File: src/rtl/wb_rsp_fifo.sv
// Elastic buffer between the Wishbone master's response channel and the UART
// response coder; words are re-issued as single-cycle strobes gated by busy.
module wb_rsp_fifo #(
    parameter int DW      = 34,
    parameter int LGDEPTH = 3
) (
    input  logic               i_clk,
    input  logic               i_reset,
    input  logic               i_wr_stb,
    input  logic [DW-1:0]      i_wr_word,
    output logic               o_full,
    output logic               o_empty,
    output logic [LGDEPTH:0]   o_count,
    output logic               o_overflow,
    output logic               o_rd_stb,
    output logic [DW-1:0]      o_rd_word,
    input  logic               i_rd_busy
);

    localparam int DEPTH = 2 ** LGDEPTH;
    localparam logic [LGDEPTH:0] COUNT_FULL = (LGDEPTH+1)'(DEPTH);

    logic [DW-1:0]      mem [DEPTH];
    logic [LGDEPTH-1:0] wr_ptr_reg, wr_ptr_next;
    logic [LGDEPTH-1:0] rd_ptr_reg, rd_ptr_next;
    logic [LGDEPTH:0]   count_reg, count_next;
    logic               overflow_reg, overflow_next;
    logic               rd_stb_reg, rd_stb_next;
    logic [DW-1:0]      rd_word_reg, rd_word_next;
    logic               full;
    logic               wr_accept;
    logic               pop;

    assign full = (count_reg == COUNT_FULL);

    // Full is judged on the registered count, so a simultaneous pop never
    // makes room for a write in the same cycle.
    assign wr_accept = i_wr_stb && !full;

    // The strobe itself blocks the next pop: the coder only raises busy one
    // cycle after it sees a strobe, which forces a one-cycle gap.
    assign pop = (count_reg != '0) && !i_rd_busy && !rd_stb_reg;

    always_comb begin
        wr_ptr_next   = wr_ptr_reg;
        rd_ptr_next   = rd_ptr_reg;
        count_next    = count_reg;
        overflow_next = overflow_reg;
        rd_stb_next   = 1'b0;
        rd_word_next  = rd_word_reg;

        if (wr_accept) begin
            wr_ptr_next = wr_ptr_reg + 1'b1;
        end
        if (i_wr_stb && full) begin
            overflow_next = 1'b1;
        end
        if (pop) begin
            rd_ptr_next  = rd_ptr_reg + 1'b1;
            rd_stb_next  = 1'b1;
            rd_word_next = mem[rd_ptr_reg];
        end

        case ({wr_accept, pop})
            2'b10:   count_next = count_reg + 1'b1;
            2'b01:   count_next = count_reg - 1'b1;
            default: count_next = count_reg;
        endcase
    end

    // Storage carries no reset; validity is tracked entirely by the count.
    always_ff @(posedge i_clk) begin
        if (wr_accept) begin
            mem[wr_ptr_reg] <= i_wr_word;
        end
    end

    always_ff @(posedge i_clk) begin
        if (i_reset) begin
            wr_ptr_reg   <= '0;
            rd_ptr_reg   <= '0;
            count_reg    <= '0;
            overflow_reg <= 1'b0;
            rd_stb_reg   <= 1'b0;
            rd_word_reg  <= '0;
        end else begin
            wr_ptr_reg   <= wr_ptr_next;
            rd_ptr_reg   <= rd_ptr_next;
            count_reg    <= count_next;
            overflow_reg <= overflow_next;
            rd_stb_reg   <= rd_stb_next;
            rd_word_reg  <= rd_word_next;
        end
    end

    assign o_full     = full;
    assign o_empty    = (count_reg == '0);
    assign o_count    = count_reg;
    assign o_overflow = overflow_reg;
    assign o_rd_stb   = rd_stb_reg;
    assign o_rd_word  = rd_word_reg;

endmodule

File: config.mk
export PLATFORM = ihp-sg13g2
export DESIGN_NAME = wb_rsp_fifo
export DESIGN_NICKNAME = d
export VERILOG_FILES = /design/src/rtl/wb_rsp_fifo.sv
export SDC_FILE = /design/constraint.sdc
export NUM_CORES = 1
export LEC_CHECK = 0
export BUFFER_PORTS_ARGS = -buffer_cell sg13g2_buf_4
export CAP_MARGIN = 10
export CORE_AREA = 25 25 229 232
export CTS_CLUSTER_DIAMETER = 60
export DETAILED_ROUTE_END_ITERATION = 10
export DIE_AREA = 0 0 254 257
export HOLD_SLACK_MARGIN = 0.12
export PLACE_DENSITY = 0.87
export REMOVE_ABC_BUFFERS = 1
export SLEW_MARGIN = 5
export SYNTH_ARGS = -nofsm -noshare
export SYNTH_HDL_FRONTEND = slang
export SYNTH_SLANG_ARGS = --single-unit
File: constraint.sdc
create_clock -name i_clk -period 2.89 [get_ports i_clk]
set_clock_uncertainty 0.05 [all_clocks]
set_input_delay 0.578 -clock i_clk [delete_from_list [all_inputs] [get_ports i_clk]]
set_output_delay 0.578 -clock i_clk [all_outputs]
set_load 0.005 [all_outputs]
File: ihp-sg13g2_excerpts/config.mk
# From ihp-sg13g2/config.mk (excerpt)
# The design's config.mk overrides what is set with ?=.
export DONT_USE_CELLS += \
sg13g2_lgcp_1 \
sg13g2_sighold \
sg13g2_slgcp_1 \
sg13g2_dfrbp_2
export IO_PLACER_V ?= Metal2
export IO_PLACER_H ?= Metal3
export CORE_MARGIN ?= 17.5
export PLACE_DENSITY ?= 0.65
export MIN_ROUTING_LAYER    ?= Metal2
export MAX_ROUTING_LAYER    ?= Metal5
File: ihp-sg13g2_excerpts/tech.lef
# From ihp-sg13g2/lef/sg13g2_tech.lef (excerpt)
LAYER Metal1
  TYPE ROUTING ;
  DIRECTION HORIZONTAL ;
  PITCH 0.42 ;
  WIDTH 0.16 ;
END Metal1
LAYER Metal2
  TYPE ROUTING ;
  DIRECTION VERTICAL ;
  PITCH 0.48 ;
  WIDTH 0.20 ;
END Metal2
LAYER Metal3
  TYPE ROUTING ;
  DIRECTION HORIZONTAL ;
  PITCH 0.42 ;
  WIDTH 0.20 ;
END Metal3
LAYER Metal4
  TYPE ROUTING ;
  DIRECTION VERTICAL ;
  PITCH 0.48 ;
  WIDTH 0.20 ;
END Metal4
LAYER Metal5
  TYPE ROUTING ;
  DIRECTION HORIZONTAL ;
  PITCH 0.42 ;
  WIDTH 0.20 ;
END Metal5
# From ihp-sg13g2/lef/sg13g2_stdcell.lef (excerpt)
SITE CoreSite
  CLASS CORE ;
  SIZE 0.48 BY 3.78 ;
END CoreSite
File: ihp-sg13g2_excerpts/setRC.tcl
# From ihp-sg13g2/setRC.tcl (excerpt)
# kohm/um and pF/um, for estimates until the routed wires are extracted.
set_layer_rc -layer Metal2 -resistance 2.53519E-03 -capacitance 1.69121E-04
set_layer_rc -layer Metal3 -resistance 1.54329E-03 -capacitance 1.82832E-04
set_layer_rc -layer Metal4 -resistance 6.31424E-04 -capacitance 1.66454E-04
set_layer_rc -layer Metal5 -resistance 6.84051E-04 -capacitance 8.57431E-05
set_wire_rc -signal -resistance 2.07259E-03 -capacitance 1.73072E-04
set_wire_rc -clock -resistance 2.48603E-03 -capacitance 1.44812E-04
File: ihp-sg13g2_excerpts/cells.lib
/* Excerpt of the cell library that the flow read, with its values unchanged. It holds, for a
   selection of cell families, the type with the most total area after synthesis of the first run.
   It also covers part of the worst setup path after layout of the first run. Delay tables are given
   for some arcs of that path, cut to the rows and columns near its slews and loads. Further tables
   are examples, with their first few index points only. Everything else is left out. */
/* ihp-sg13g2/lib/sg13g2_stdcell_typ_1p20V_25C.lib */
library (sg13g2_stdcell_typ_1p20V_25C) {
  delay_model : table_lookup;
  capacitive_load_unit (1,pf);
  leakage_power_unit : "1pW";
  time_unit : "1ns";
  voltage_unit : "1V";
  nom_temperature : 25;
  nom_voltage : 1.2;
  operating_conditions (sg13g2_stdcell_typ_1p20V_25C) {
    process : 1;
    temperature : 25;
    voltage : 1.2;
  }
  power_lut_template (POWER_7x7ds1) {
    variable_1 : input_transition_time;
    variable_2 : total_output_net_capacitance;
  }
  lu_table_template (TIMING_DELAY_7x7ds1) {
    variable_1 : input_net_transition;
    variable_2 : total_output_net_capacitance;
  }
  power_lut_template (passive_POWER_7x1ds1) {
    variable_1 : input_transition_time;
  }
  cell (sg13g2_buf_1) {
    area : 7.2576;
    pin (X) {
      direction : "output";
      function : "A";
      timing () {
        related_pin : "A";
        timing_sense : positive_unate;
        timing_type : combinational;
        cell_rise (TIMING_DELAY_7x7ds1) {
          index_1 ("0.0186, 0.0966, 0.174");
          index_2 ("0.0234, 0.039, 0.0648");
          values ( \
            "0.115315, 0.158891, 0.230819", \
            "0.149228, 0.192875, 0.26469", \
            "0.170779, 0.214343, 0.286279" \
          );
        }
      }
    }
    pin (A) {
      direction : "input";
      capacitance : 0.00226339;
    }
  }
  cell (sg13g2_buf_8) {
    area : 23.5872;
    cell_leakage_power : 692.69;
    pin (X) {
      direction : "output";
      function : "A";
    }
    pin (A) {
      direction : "input";
      capacitance : 0.00856578;
    }
  }
  cell (sg13g2_dfrbpq_1) {
    area : 48.9888;
    cell_leakage_power : 510.516;
    pin (Q) {
      direction : "output";
      function : "IQ";
      timing () {
        related_pin : "CLK";
        timing_sense : non_unate;
        timing_type : rising_edge;
        cell_fall (TIMING_DELAY_7x7ds1) {
          index_1 ("0.0186, 0.0966");
          index_2 ("0.0234, 0.039");
          values ( \
            "0.209118, 0.243731", \
            "0.246853, 0.281603" \
          );
        }
      }
    }
    pin (CLK) {
      direction : "input";
      capacitance : 0.00276968;
      internal_power () {
        rise_power (passive_POWER_7x1ds1) {
          index_1 ("0.0186, 0.0966, 0.174");
          values ( \
            "0.0110468, 0.0106605, 0.0106869" \
          );
        }
      }
    }
    pin (D) {
      direction : "input";
      capacitance : 0.00141962;
    }
    pin (RESET_B) {
      direction : "input";
      capacitance : 0.00508666;
    }
    ff (IQ,IQN) {
      clear : "RESET_B'";
      clocked_on : "CLK";
      next_state : "D";
    }
  }
  cell (sg13g2_inv_16) {
    area : 34.4736;
    pin (Y) {
      direction : "output";
      function : "!(A)";
      timing () {
        related_pin : "A";
        timing_sense : negative_unate;
        timing_type : combinational;
        cell_rise (TIMING_DELAY_7x7ds1) {
          index_1 ("0.3294, 0.6408");
          index_2 ("0.001, 0.3744");
          values ( \
            "0.0485546, 0.216138", \
            "0.0576969, 0.291625" \
          );
        }
      }
    }
    pin (A) {
      direction : "input";
      capacitance : 0.0435406;
    }
  }
  cell (sg13g2_mux2_1) {
    area : 18.144;
    cell_leakage_power : 246.339;
    pin (X) {
      direction : "output";
      function : "(!S*A0)+(S*A1)";
      internal_power () {
        related_pin : "S";
        rise_power (POWER_7x7ds1) {
          index_1 ("0.0186, 0.0966");
          index_2 ("0.001, 0.0234");
          values ( \
            "0.00907677, 0.00945737", \
            "0.00898543, 0.00934673" \
          );
        }
      }
    }
    pin (A0) {
      direction : "input";
      capacitance : 0.00278055;
    }
    pin (A1) {
      direction : "input";
      capacitance : 0.00288461;
    }
    pin (S) {
      direction : "input";
      capacitance : 0.00505031;
    }
  }
  cell (sg13g2_nand3b_1) {
    area : 12.7008;
    pin (Y) {
      direction : "output";
      function : "!(!A_N*B*C)";
      timing () {
        related_pin : "B";
        timing_sense : negative_unate;
        timing_type : combinational;
        cell_fall (TIMING_DELAY_7x7ds1) {
          index_1 ("0.0186, 0.0966, 0.174");
          index_2 ("0.0648, 0.108");
          values ( \
            "0.439816, 0.697499", \
            "0.47418, 0.73225", \
            "0.507577, 0.765987" \
          );
        }
      }
    }
    pin (A_N) {
      direction : "input";
      capacitance : 0.00222256;
    }
    pin (B) {
      direction : "input";
      capacitance : 0.00297309;
    }
    pin (C) {
      direction : "input";
      capacitance : 0.00298984;
    }
  }
}
# --- Use of the excerpt's cells after synthesis of the first run ---
synth_cells_by_type:
  columns: ["lib_cell", "count", "total_area_um2"]
  rows:
  - ["dfrbpq_1", 318, 15578.4]
  - ["mux2_1", 275, 4989.6]
  - ["buf_8", 32, 754.8]
  - ["buf_1", 50, 362.9]
  - ["nand3b_1", 3, 38.1]
  - ["inv_16", 1, 34.5]
  - ["types not in the excerpt (28)", 301, 5002.3]
  - ["all cells", 980, 26760.5]

# --- Cell delays on the worst setup path of the routed design of the first run ---
# Loads are pin plus wire capacitance. Wire resistance can move a delay away from a plain table lookup.
layout_launch:
  path_kind: "register to output"
  launch_clock_arrival_ns: 0.3154
layout_arcs:
  columns: ["lib_cell", "arc", "edges", "wire_delay_in_ns", "input_transition_ns", "load_cap_pF", "cell_delay_ns", "out_arrival_ns"]
  rows:
  - ["dfrbpq_1", "CLK -> Q", "rise -> fall", 0.0000, 0.0245, 0.0334, 0.2340, 0.5494]
  - ["nor2_2", "A -> Y", "fall -> rise", 0.0003, 0.1077, 0.0106, 0.0970, 0.6468]
  - ["nand3b_1", "B -> Y", "rise -> fall", 0.0001, 0.0668, 0.0735, 0.5117, 1.1585]
  - ["inv_16", "A -> Y", "fall -> rise", 0.0016, 0.6136, 0.0189, 0.0678, 1.2279]
  - ["buf_1", "A -> X", "rise -> rise", 0.0001, 0.0788, 0.0353, 0.1745, 1.4025]
  - ["buf_4", "A -> X", "rise -> rise", 0.0005, 0.1493, 0.0087, 0.1392, 1.5422]
layout_path_end:
  t_arrival_ns: 1.5424
  required_ns: 2.2620
  setup_slack_ns: 0.7196

==> results of run 1 <==
==> metal layers <==
| metal | vias to the layer above | part of all wire (%) | GRT usage [%] |
|---|---|---|---|
| Metal1 | 4480 | - | - |
| Metal4 | 0 | 1.0 | 0 |
| Metal2 | 3988 | 55 | 22.5 |
| Metal5 | - | 0 | 0 |
| Metal3 | 85 | 44 | 14.3 |
==> worst max path at each step <==
stage / to / slack (ns) / cells after the start
CTS: o_full / 0.72 / 5
detailed placement: o_rd_word[23] / 0.70 / 7
global placement: o_rd_word[26] / 0.71 / 7
global route: o_full / 0.62 / 5
floorplan: o_rd_word[0] / -0.01 / 4
finish: o_full / 0.72 / 5
==> Yosys cell counts (5+ instances only) <==
master / number / area, sq um
dfrbpq_1: 318 / 15600
nand3_1: 6 / 54.4
buf_16: 6 / 272
a21oi_1: 75 / 680
buf_2: 14 / 127
buf_8: 32 / 755
mux2_1: 275 / 4990
o21ai_1: 37 / 336
nor2b_1: 36 / 327
buf_4: 9 / 131
nor2_1: 11 / 79.8
inv_1: 5 / 27.2
nand4_1: 7 / 76.2
buf_1: 50 / 363
mux4_1: 68 / 2590
==> where the power goes <==
| group | switching, mW | total [mW] | internal (mW) |
|---|---|---|---|
| combinational | 0.417 | 1.12 | 0.707 |
| sequential | 0.232 | 7.01 | 6.78 |
| clock | 1.33 | 4.04 | 2.72 |
==> placed cells by master, fill, tap and decap left out, types with 2 or more instances in the layout <==
master    netlist  final
dfrbpq_1      318    318
tiehi           1    318
mux2_1        275    275
buf_1          50     97
buf_4           9     82
a21oi_1        75     75
mux4_1         68     68
buf_16          6     49
o21ai_1        37     37
nor2b_1        36     36
nor2_1         11     11
buf_8          32     10
inv_1           5      7
nand4_1         7      7
buf_2          14      7
nand3_1         6      6
inv_2           2      4
or2_1           4      4
nor3_1          4      4
nand3b_1        3      3
inv_4           0      3
or4_1           2      2
xor2_1          2      2
nand2_1         2      2
==> layout make-up <==
class / instances / area share, %
inverters: 8 / 0.239
tie cells: 318 / 7.24
clock inverters: 7 / 0.182
repair buffers: 186 / 6.14
clock buffers: 59 / 7.71
multi-input cells: 542 / 29.6
flip-flops and latches: 318 / 48.9
==> critical path, cell delays in order, from the launching register on <==
cell and delay [ns]:
dfrbpq_1 0.23, nor2_2 0.10, nand3b_1 0.51, inv_16 0.07, buf_1 0.17, buf_4 0.14
==> logic make-up after synthesis <==
logic type                count (synthesis)  synth area share (%)
AOI/OAI and AO/OA                       115                  3.94
xor gates and xnor gates                  3                 0.163
buffers and inverters                   119                  6.44
DFF                                     318                  58.2
muxes                                   343                  28.3
other                                     1                0.0271
and+or+nand+nor                          81                  2.89
==> through the flow <==
step | setup WS, ns | hold slack [ns] | util [%]
6_report | 0.720 | 0.248 | 76.8
5_1_grt | 0.617 | 0.271 | 76.8
4_1_cts | 0.720 | 0.250 | 76.8
3_5_place_dp | 0.704 | 0.243 | 70.7
3_3_place_gp | 0.712 | 0.240 | 70.7
2_1_floorplan | -0.0142 | 0.218 | -
==> metrics, run 1 <==
outcome=complete, no violations; GRT Total Usage=roughly 9.0%; area of the die=between 60,000 and 70,000 sq um; # port buffers=79; Vias=around 8,600; nets=around 1,500; total power=between 10 and 15 mW; sequential cell area=roughly 16,000 sq um; post-cts sizing count=0; R2R cell count=6; period utilisation layout=75.1%; final critical-path required period=2.17 ns; FF-to-FF End=mem[3][26]; WHS Endpoint=o_overflow; antenna violations before repair=0; Fmax=461 MHz; max reg flops=about 270; share of cells above drive strength 1=between 10% and 20%; TritonCTS clock tree=done; Least-Margin Pin Slew=approximately 0.65 ns; critical path type=reg -> out; area of the multi-input gates=9450 sq um; WL final=approximately 44,000 microns; Fillers=1,502; ANT cells=0; R2R Path Start=o_count[0]; DP Area=about 29,000 sq um; Iter 0 DRT Violations=slightly below 400; number of global-route vias before repair=around 9,500; Die H=257 microns; largest register by flop count=mem; Hold Startpoint=o_overflow; endpoints failing hold=0; leakage=861 nW; reg2reg setup slack=slightly below 0.8 ns; cell area after layout=~32,000 sq um; tap cells=0; RSZ-0062 raised after global routing=false; pins over their fanout limit=0; Site Rows=54; pwr/cell area=approximately 380 nW/um^2; core region area=about 42,000 sq um; CP Max Fanout=7; Post-CTS Repair Setup Buffers=0; number of setup violations in the final report=0; max-slew violation count=0; Metal3 wire len=around 19,000 microns; fin cells=~1,400; top_reg_cell synth=dfrbpq_1; ANT nets after route=0; CP arrival=~1.5 ns; yosys warns=1; Setup crit start=o_count[0]; sequential area share after synthesis=58.2%; root buf cell=buf_8; number of distinct library cells after synthesis=34; vias per cell=5.95; cell count after synthesis=980; drt drc=0; Metal4 Wirelength=~450 microns; Slew headroom=~74%; DR pass1 iterations=4; clock buffer depth=3; CTS Hold Bufs=0; crit end category=output port; first-pass GRT wire length=roughly 70,000 microns; CTS Buf Count=52; peak supply drop=~6.4 mV; htree depth=3; setup TNS=0 ns; area grow syn2layout=19.2%; syn avg cell area=between 20 and 30 sq um; worst skew pair latency=between 0.3 and 0.4 ns; clk sinks=~320; count of state elements after synthesis=318; Ports=80; Hold Crit Depth=2; # Max-Cap Violations=0; Avg WL per Cell=around 31 microns; largest net degree at the start of global routing=9; Min-Delay Path Class=reg -> reg; GRT overflow=0; Die W=~250 microns; Mapped Area=26,800 sq um; placed insts=1,372; Starting Density=between 60% and 70%; CTS clk-pin slew, worst paths=roughly 0.020 ns; Worst setup SP type=register; WP data required=roughly 2.3 ns; Detail Placement HPWL=31,900 microns; gpl congestion=0.519; Metal2 wire length=24,300 microns
Power figures use the tool's default switching activity.
==> run 2: changes to the inputs <==
- ABC_AREA: unset -> 1
- CORE_AREA: 25 25 229 232 -> 25 25 237 240
- DIE_AREA: 0 0 254 257 -> 0 0 262 265
- PLACE_DENSITY: 0.87 -> 0.81
- clock period: 2.89 -> 2.21 ns (I/O delays scaled with it)
==> run 2 against run 1 <==
- critical path depth rose by 4
- register-to-register slack got worse by 0.36 ns
- area after synthesis down 0.43%
- cell count is 28% higher
- synthesized cell count is 40% higher
- count of clock-buffer cells in the layout stayed put
- sequential share of layout area is 0.52 points lower
- global-route usage grew 0.24 points
- clock power rose by 31%
- wire length rose by 10%
==> metrics, run 2 <==
outcome=complete, no violations; Area contributors post-synth=dfrbpq_1 58%, mux2_1 13%, a21oi_1 5.0%, o21ai_1 5.0%, nand2_1 4.6%; period utilisation layout=80.7%; pwr/cell area=approximately 550 nW/um^2; CP arrival=1.93 ns; core region area=approximately 45,000 sq um; antenna violations before repair=0; CTS Buf Count=a little over 50; tap cells=0; cell area after layout=roughly 32,000 sq um; gpl congestion=roughly 0.5; post-synth top area cell=dfrbpq_1; Min Hold Slack=0.243 ns; Ports=80; GRT Total Usage=9.21%; Hold Startpoint=o_overflow; RSZ-0062 raised after global routing=false; nets=1,869; largest net degree at the start of global routing=9; yosys warns=1; Synth top cells by count=318 x dfrbpq_1, 197 x mux2_1, 169 x nand2_1; count of state elements after synthesis=around 320; leakage=slightly above 1000 nW; peak supply drop=between 10 and 15 mV; CTS Hold Bufs=0; clk sinks=318; area grow syn2layout=21.0%; Clock power frac=between 20 and 30%; WL final=a little under 50,000 microns; DR pass1 iterations=5; Fmax=between 500 and 600 MHz; first-pass GRT wire length=around 76,000 microns; endpoints failing hold=0; share of the synthesized area in the top cell type=between 50 and 60%; number of setup violations in the final report=0; critical path type=reg -> reg; Comb pwr share=roughly an eighth; root buf cell=buf_8; CP Max Fanout=8; pre-CTS setup slack=roughly 0.33 ns; sequential area share after synthesis=58.5%; Min-Delay Path Class=reg -> reg; cell count after synthesis=1,375; R2R cell count=9; WP data required=around 2.4 ns; TritonCTS clock tree=done; reg2reg setup slack=around 0.43 ns; Detail Placement HPWL=between 30,000 and 40,000 microns; DP Area=~30,000 sq um; Avg WL per Cell=between 20 and 30 microns; Slew headroom=84.2%; Least-Margin Pin Slew=about 0.4 ns; Worst setup SP type=register; Iter 0 DRT Violations=a little over 600; most numerous cell in the Yosys netlist=dfrbpq_1; area of the die=roughly 69,000 sq um; Final WS setup=between 0.4 and 0.5 ns; ANT cells=0; largest register by flop count=mem; Die W=~260 microns; Vias=10,500; htree depth=3; Setup crit start=o_count[0]; CP Capture Point=mem[6][31]; drt drc=0; Starting Density=between 50% and 60%; # Max-Cap Violations=0; Internal Power=~14 mW; Mapped Area=~27,000 sq um; share of cells above drive strength 1=roughly a tenth; max-slew violation count=0; ANT nets after route=0; R2R Path Start=o_count[0]; setup TNS=0 ns; max reg flops=about 270; switching pwr=roughly 3.4 mW; Die H=approximately 270 microns; final critical-path required period=1.78 ns; crit end category=register; number of distinct library cells after synthesis=23; Post-CTS Repair Setup Buffers=0; syn avg cell area=around 19 sq um; CTS clk-pin slew, worst paths=0.03 ns; GRT overflow=0; clock buffer depth=3; Sequential Power Share=around 57%; worst skew pair latency=0.32 ns; switching share of power=between 10% and 20%; most frequent cells in the layout=318 x dfrbpq_1, 318 x tiehi, 197 x mux2_1; pins over their fanout limit=0; vias per cell=5.72; # port buffers=a little under 80; FF-to-FF End=mem[6][31]; Core Util, Final=around 72%; top_reg_cell synth=dfrbpq_1; number of global-route vias before repair=around 11,000; post-cts sizing count=0; Site Rows=between 50 and 60
run 2: cell types whose count changed in the layout (fill, tap and decap cells not counted), sizes merged, moves of 5 or more:
cell and delta:
mux4 -68, nand3 +99, nor2 +7, o21ai +110, a21oi +72, nand4 -5, nor3 +8, nand2 +172
mux2 -78, a22oi +26, nor2b -32, buf +33, inv +79
run 2: how the worst min path moves through the flow:
stage | slack (ns) | to | cells past startpoint
finish | 0.24 | o_overflow | 2
global route | 0.25 | mem[5][32] | 3
CTS | 0.25 | o_overflow | 2
detailed placement | 0.24 | o_overflow | 2
global placement | 0.24 | o_overflow | 2
floorplan | 0.22 | o_overflow | 2
run 2: layer usage:
metal,track usage [%],share of wire (%),wire (microns)
Metal5,0,0.0062,3
Metal3,13.8,42,20300
Metal4,0.157,2.8,1350
Metal2,24.1,55,26800
run 2: area by class of cell:
class,count,area [sq um]
multi-input combinational,834,9120
clock inverter,5,36.3
fill,1864,12500
timing repair buffer,219,2240
tie,318,2310
inverter,89,488
sequential,318,15600
clock buffer,59,2460
run 2: cells by family after synthesis:
| group | after synthesis | share of synthesized area (%) |
|---|---|---|
| DFF | 318 | 58.5 |
| buffers and inverters | 222 | 7.29 |
| AOI/OAI and AO/OA | 321 | 11.1 |
| and+or+nand+nor | 316 | 9.69 |
| muxes | 197 | 13.4 |
| other | 1 | 0.0272 |
run 2: metrics by stage:
step,cells,power (mW)
3_5_place_dp,1778,12.5
5_1_grt,1842,18.4
3_3_place_gp,1778,12.4
6_report,1842,17.8
2_1_floorplan,1559,11.6
4_1_cts,1842,17.8
run 2: worst max-delay path, cell delays in order (launching register included):
cell      delay, ns
dfrbpq_1       0.27
nor2_2         0.09
nand2_2        0.05
nor2b_2        0.05
nor2b_2        0.17
nand2_2        0.13
nor3_1         0.15
buf_1          0.23
buf_1          0.26
mux2_1         0.21
run 2: power groups by stage:
stage	sequential (mW)	clock [mW]	combinational [mW]
5_1_grt	10.2	5.51	2.65
6_report	10.1	5.28	2.36
4_1_cts	10.1	5.30	2.36
3_3_place_gp	10.1	0	2.25
3_5_place_dp	10.2	0	2.33
2_1_floorplan	10.1	0	1.49
==> run 3: changes to the inputs <==
- ABC_AREA: 1 -> 0
- CORE_AREA: 25 25 237 240 -> 25 25 249 252
- DIE_AREA: 0 0 262 265 -> 0 0 274 277
- PLACE_DENSITY: 0.81 -> 0.77
- clock period: 2.21 -> 1.5 ns (I/O delays scaled with it)
==> run 3 against run 2 <==
- die area increased by 9.3%
- largest power group unchanged
- clock power increased by 48%
- first-iteration DRC count down 53%
- critical endpoint is now mem[5][30]
- register-to-register slack lost 0.36 ns
- total power is 32% higher
==> metrics, run 3 (synthesis gave the netlist of run 1 again) <==
Die W=274 microns; most frequent cells in the layout=318 x dfrbpq_1, 318 x tiehi, 275 x mux2_1; Vias=roughly 8,300; max incr delay on CP=between 0.2 and 0.25 ns; area grow syn2layout=21.2%; largest net degree at the start of global routing=9; Crit path top cell by count=buf_1; max-slew violation count=0; CTS clk-pin slew, worst paths=roughly 0.030 ns; # port buffers=79; Fillers=between 2,000 and 2,500; switching pwr=roughly 3.8 mW; nets=~1,500; critical path type=reg -> reg; DR pass1 iterations=4; drt drc=0; CP Max Fanout=8; Comb pwr share=a little under a tenth; Site Rows=59; antenna violations before repair=0; # Max-Cap Violations=0; Iter 0 DRT Violations=roughly 290; outcome=complete, no violations; clock buffer depth=3; root buf cell=buf_8; Detail Placement HPWL=between 30,000 and 40,000 microns; Worst setup SP type=register; first-pass GRT wire length=~68,000 microns; Metal4 Wirelength=approximately 380 microns; CP arrival=around 1.6 ns; WL final=roughly 43,000 microns; core region area=about 50,000 sq um; largest register by flop count=mem; htree depth=3; CTS Buf Count=52; Buf+Inv Stages, Crit Path=4; ANT nets after route=0; peak supply drop=between 10 and 15 mV; Crit-path slowest cell=buf_1; Die H=~280 microns; Ports=80; share of cells above drive strength 1=14.1%; max reg flops=roughly 270; Starting Density=53.8%; worst skew pair latency=around 0.32 ns; CP Cell Sequence=nor2_2, nand3b_1, buf_8, buf_1, nand4_1, buf_4, buf_1, mux2_1; GRT overflow=0; switching share of power=between 10% and 20%; TritonCTS clock tree=done; clk sinks=approximately 320; Sequential Power Share=57.4%; Internal Power=between 15 and 20 mW; tap cells=0; Metal2 wire length=about 23,000 microns; endpoints failing hold=0; Worst path top cell family by delay=buffers and inverters; Least-Margin Pin Slew=around 0.34 ns; Avg WL per Cell=29.4 microns; number of global-route vias before repair=approximately 9,400; number of setup violations in the final report=0; Min-Delay Path Class=in -> reg; Metal3 wire len=~20,000 microns; vias per cell=roughly 5.7; pins over their fanout limit=0; ANT cells=0; Fmax=between 600 and 700 MHz; Core Util, Final=between 60 and 70%; sequential cell area=between 15,000 and 20,000 sq um; crit end category=register; WP data required=1.65 ns; setup TNS=0 ns; pwr/cell area=approximately 720 nW/um^2; GRT Total Usage=7.46%; gpl congestion=between 0.4 and 0.5; period utilisation layout=a little over nine tenths; Clock power frac=between 30 and 40%; leakage=1340 nW; Slew headroom=a little under nine tenths; area of the multi-input gates=9450 sq um; final critical-path required period=~1.4 ns; Highest Signal Layer=Metal5; area of the die=approximately 76,000 sq um
-- run 3: layer usage --
layer / global-route usage (%) / vias up
Metal2: 17.8 / 3721
Metal3: 12.5 / 62
Metal1: - / 4524
Metal4: 0.0507 / 7
Metal5: 0 / -
-- run 3: area by class of cell --
type,instances,area share [%]
clock buffers,59,7.58
clock inverters,10,0.207
inverters,8,0.235
multi-input cells,542,29.1
flip-flops and latches,318,48.0
tie cells,318,7.12
repair buffers,211,7.67
-- run 3: path summary, 6_finish.rpt --
kind	depth (start not counted)	end	from	slack, ns
worst max-delay path	8	mem[5][30]	o_count[2]	0.07
worst min-delay path	2	mem[3][3]	i_wr_word[3]	0.15
worst min register to register	2	o_overflow	o_overflow	0.24
worst max register to register	8	mem[5][30]	o_count[2]	0.07
-- run 3: per-stage QoR --
stage          instance area (sq um)  setup slack [ns]  power, mW  hold slack [ns]  instances
2_1_floorplan                  27400             -1.40       15.1            0.218       1186
3_3_place_gp                   29800             0.130       15.7            0.228       1390
3_5_place_dp                   29800            0.0671       15.7            0.232       1390
4_1_cts                        32400            0.0369       23.6            0.124       1460
5_1_grt                        32400           -0.0203       24.1            0.121       1466
6_report                       32400            0.0692       23.5            0.149       1466
-- run 3: power by group through the flow --
| stage | Sequential (mW) | Clock [mW] | Combinational [mW] |
|---|---|---|---|
| after floorplan | 13.5 | 0 | 1.68 |
| after global placement | 13.5 | 0 | 2.13 |
| after detailed placement | 13.6 | 0 | 2.17 |
| after CTS | 13.5 | 7.87 | 2.19 |
| after global routing | 13.6 | 8.15 | 2.40 |
| final | 13.5 | 7.81 | 2.19 |
-- run 3: what timing repair did --
action                                  CTS  global route
pin swaps                                 0             1
hold buffers                              1             2
setup buffers                             0             4
endpoints found under the setup margin    1             1
gates resized for setup                   2             2
hold endpoints to repair                  5             2
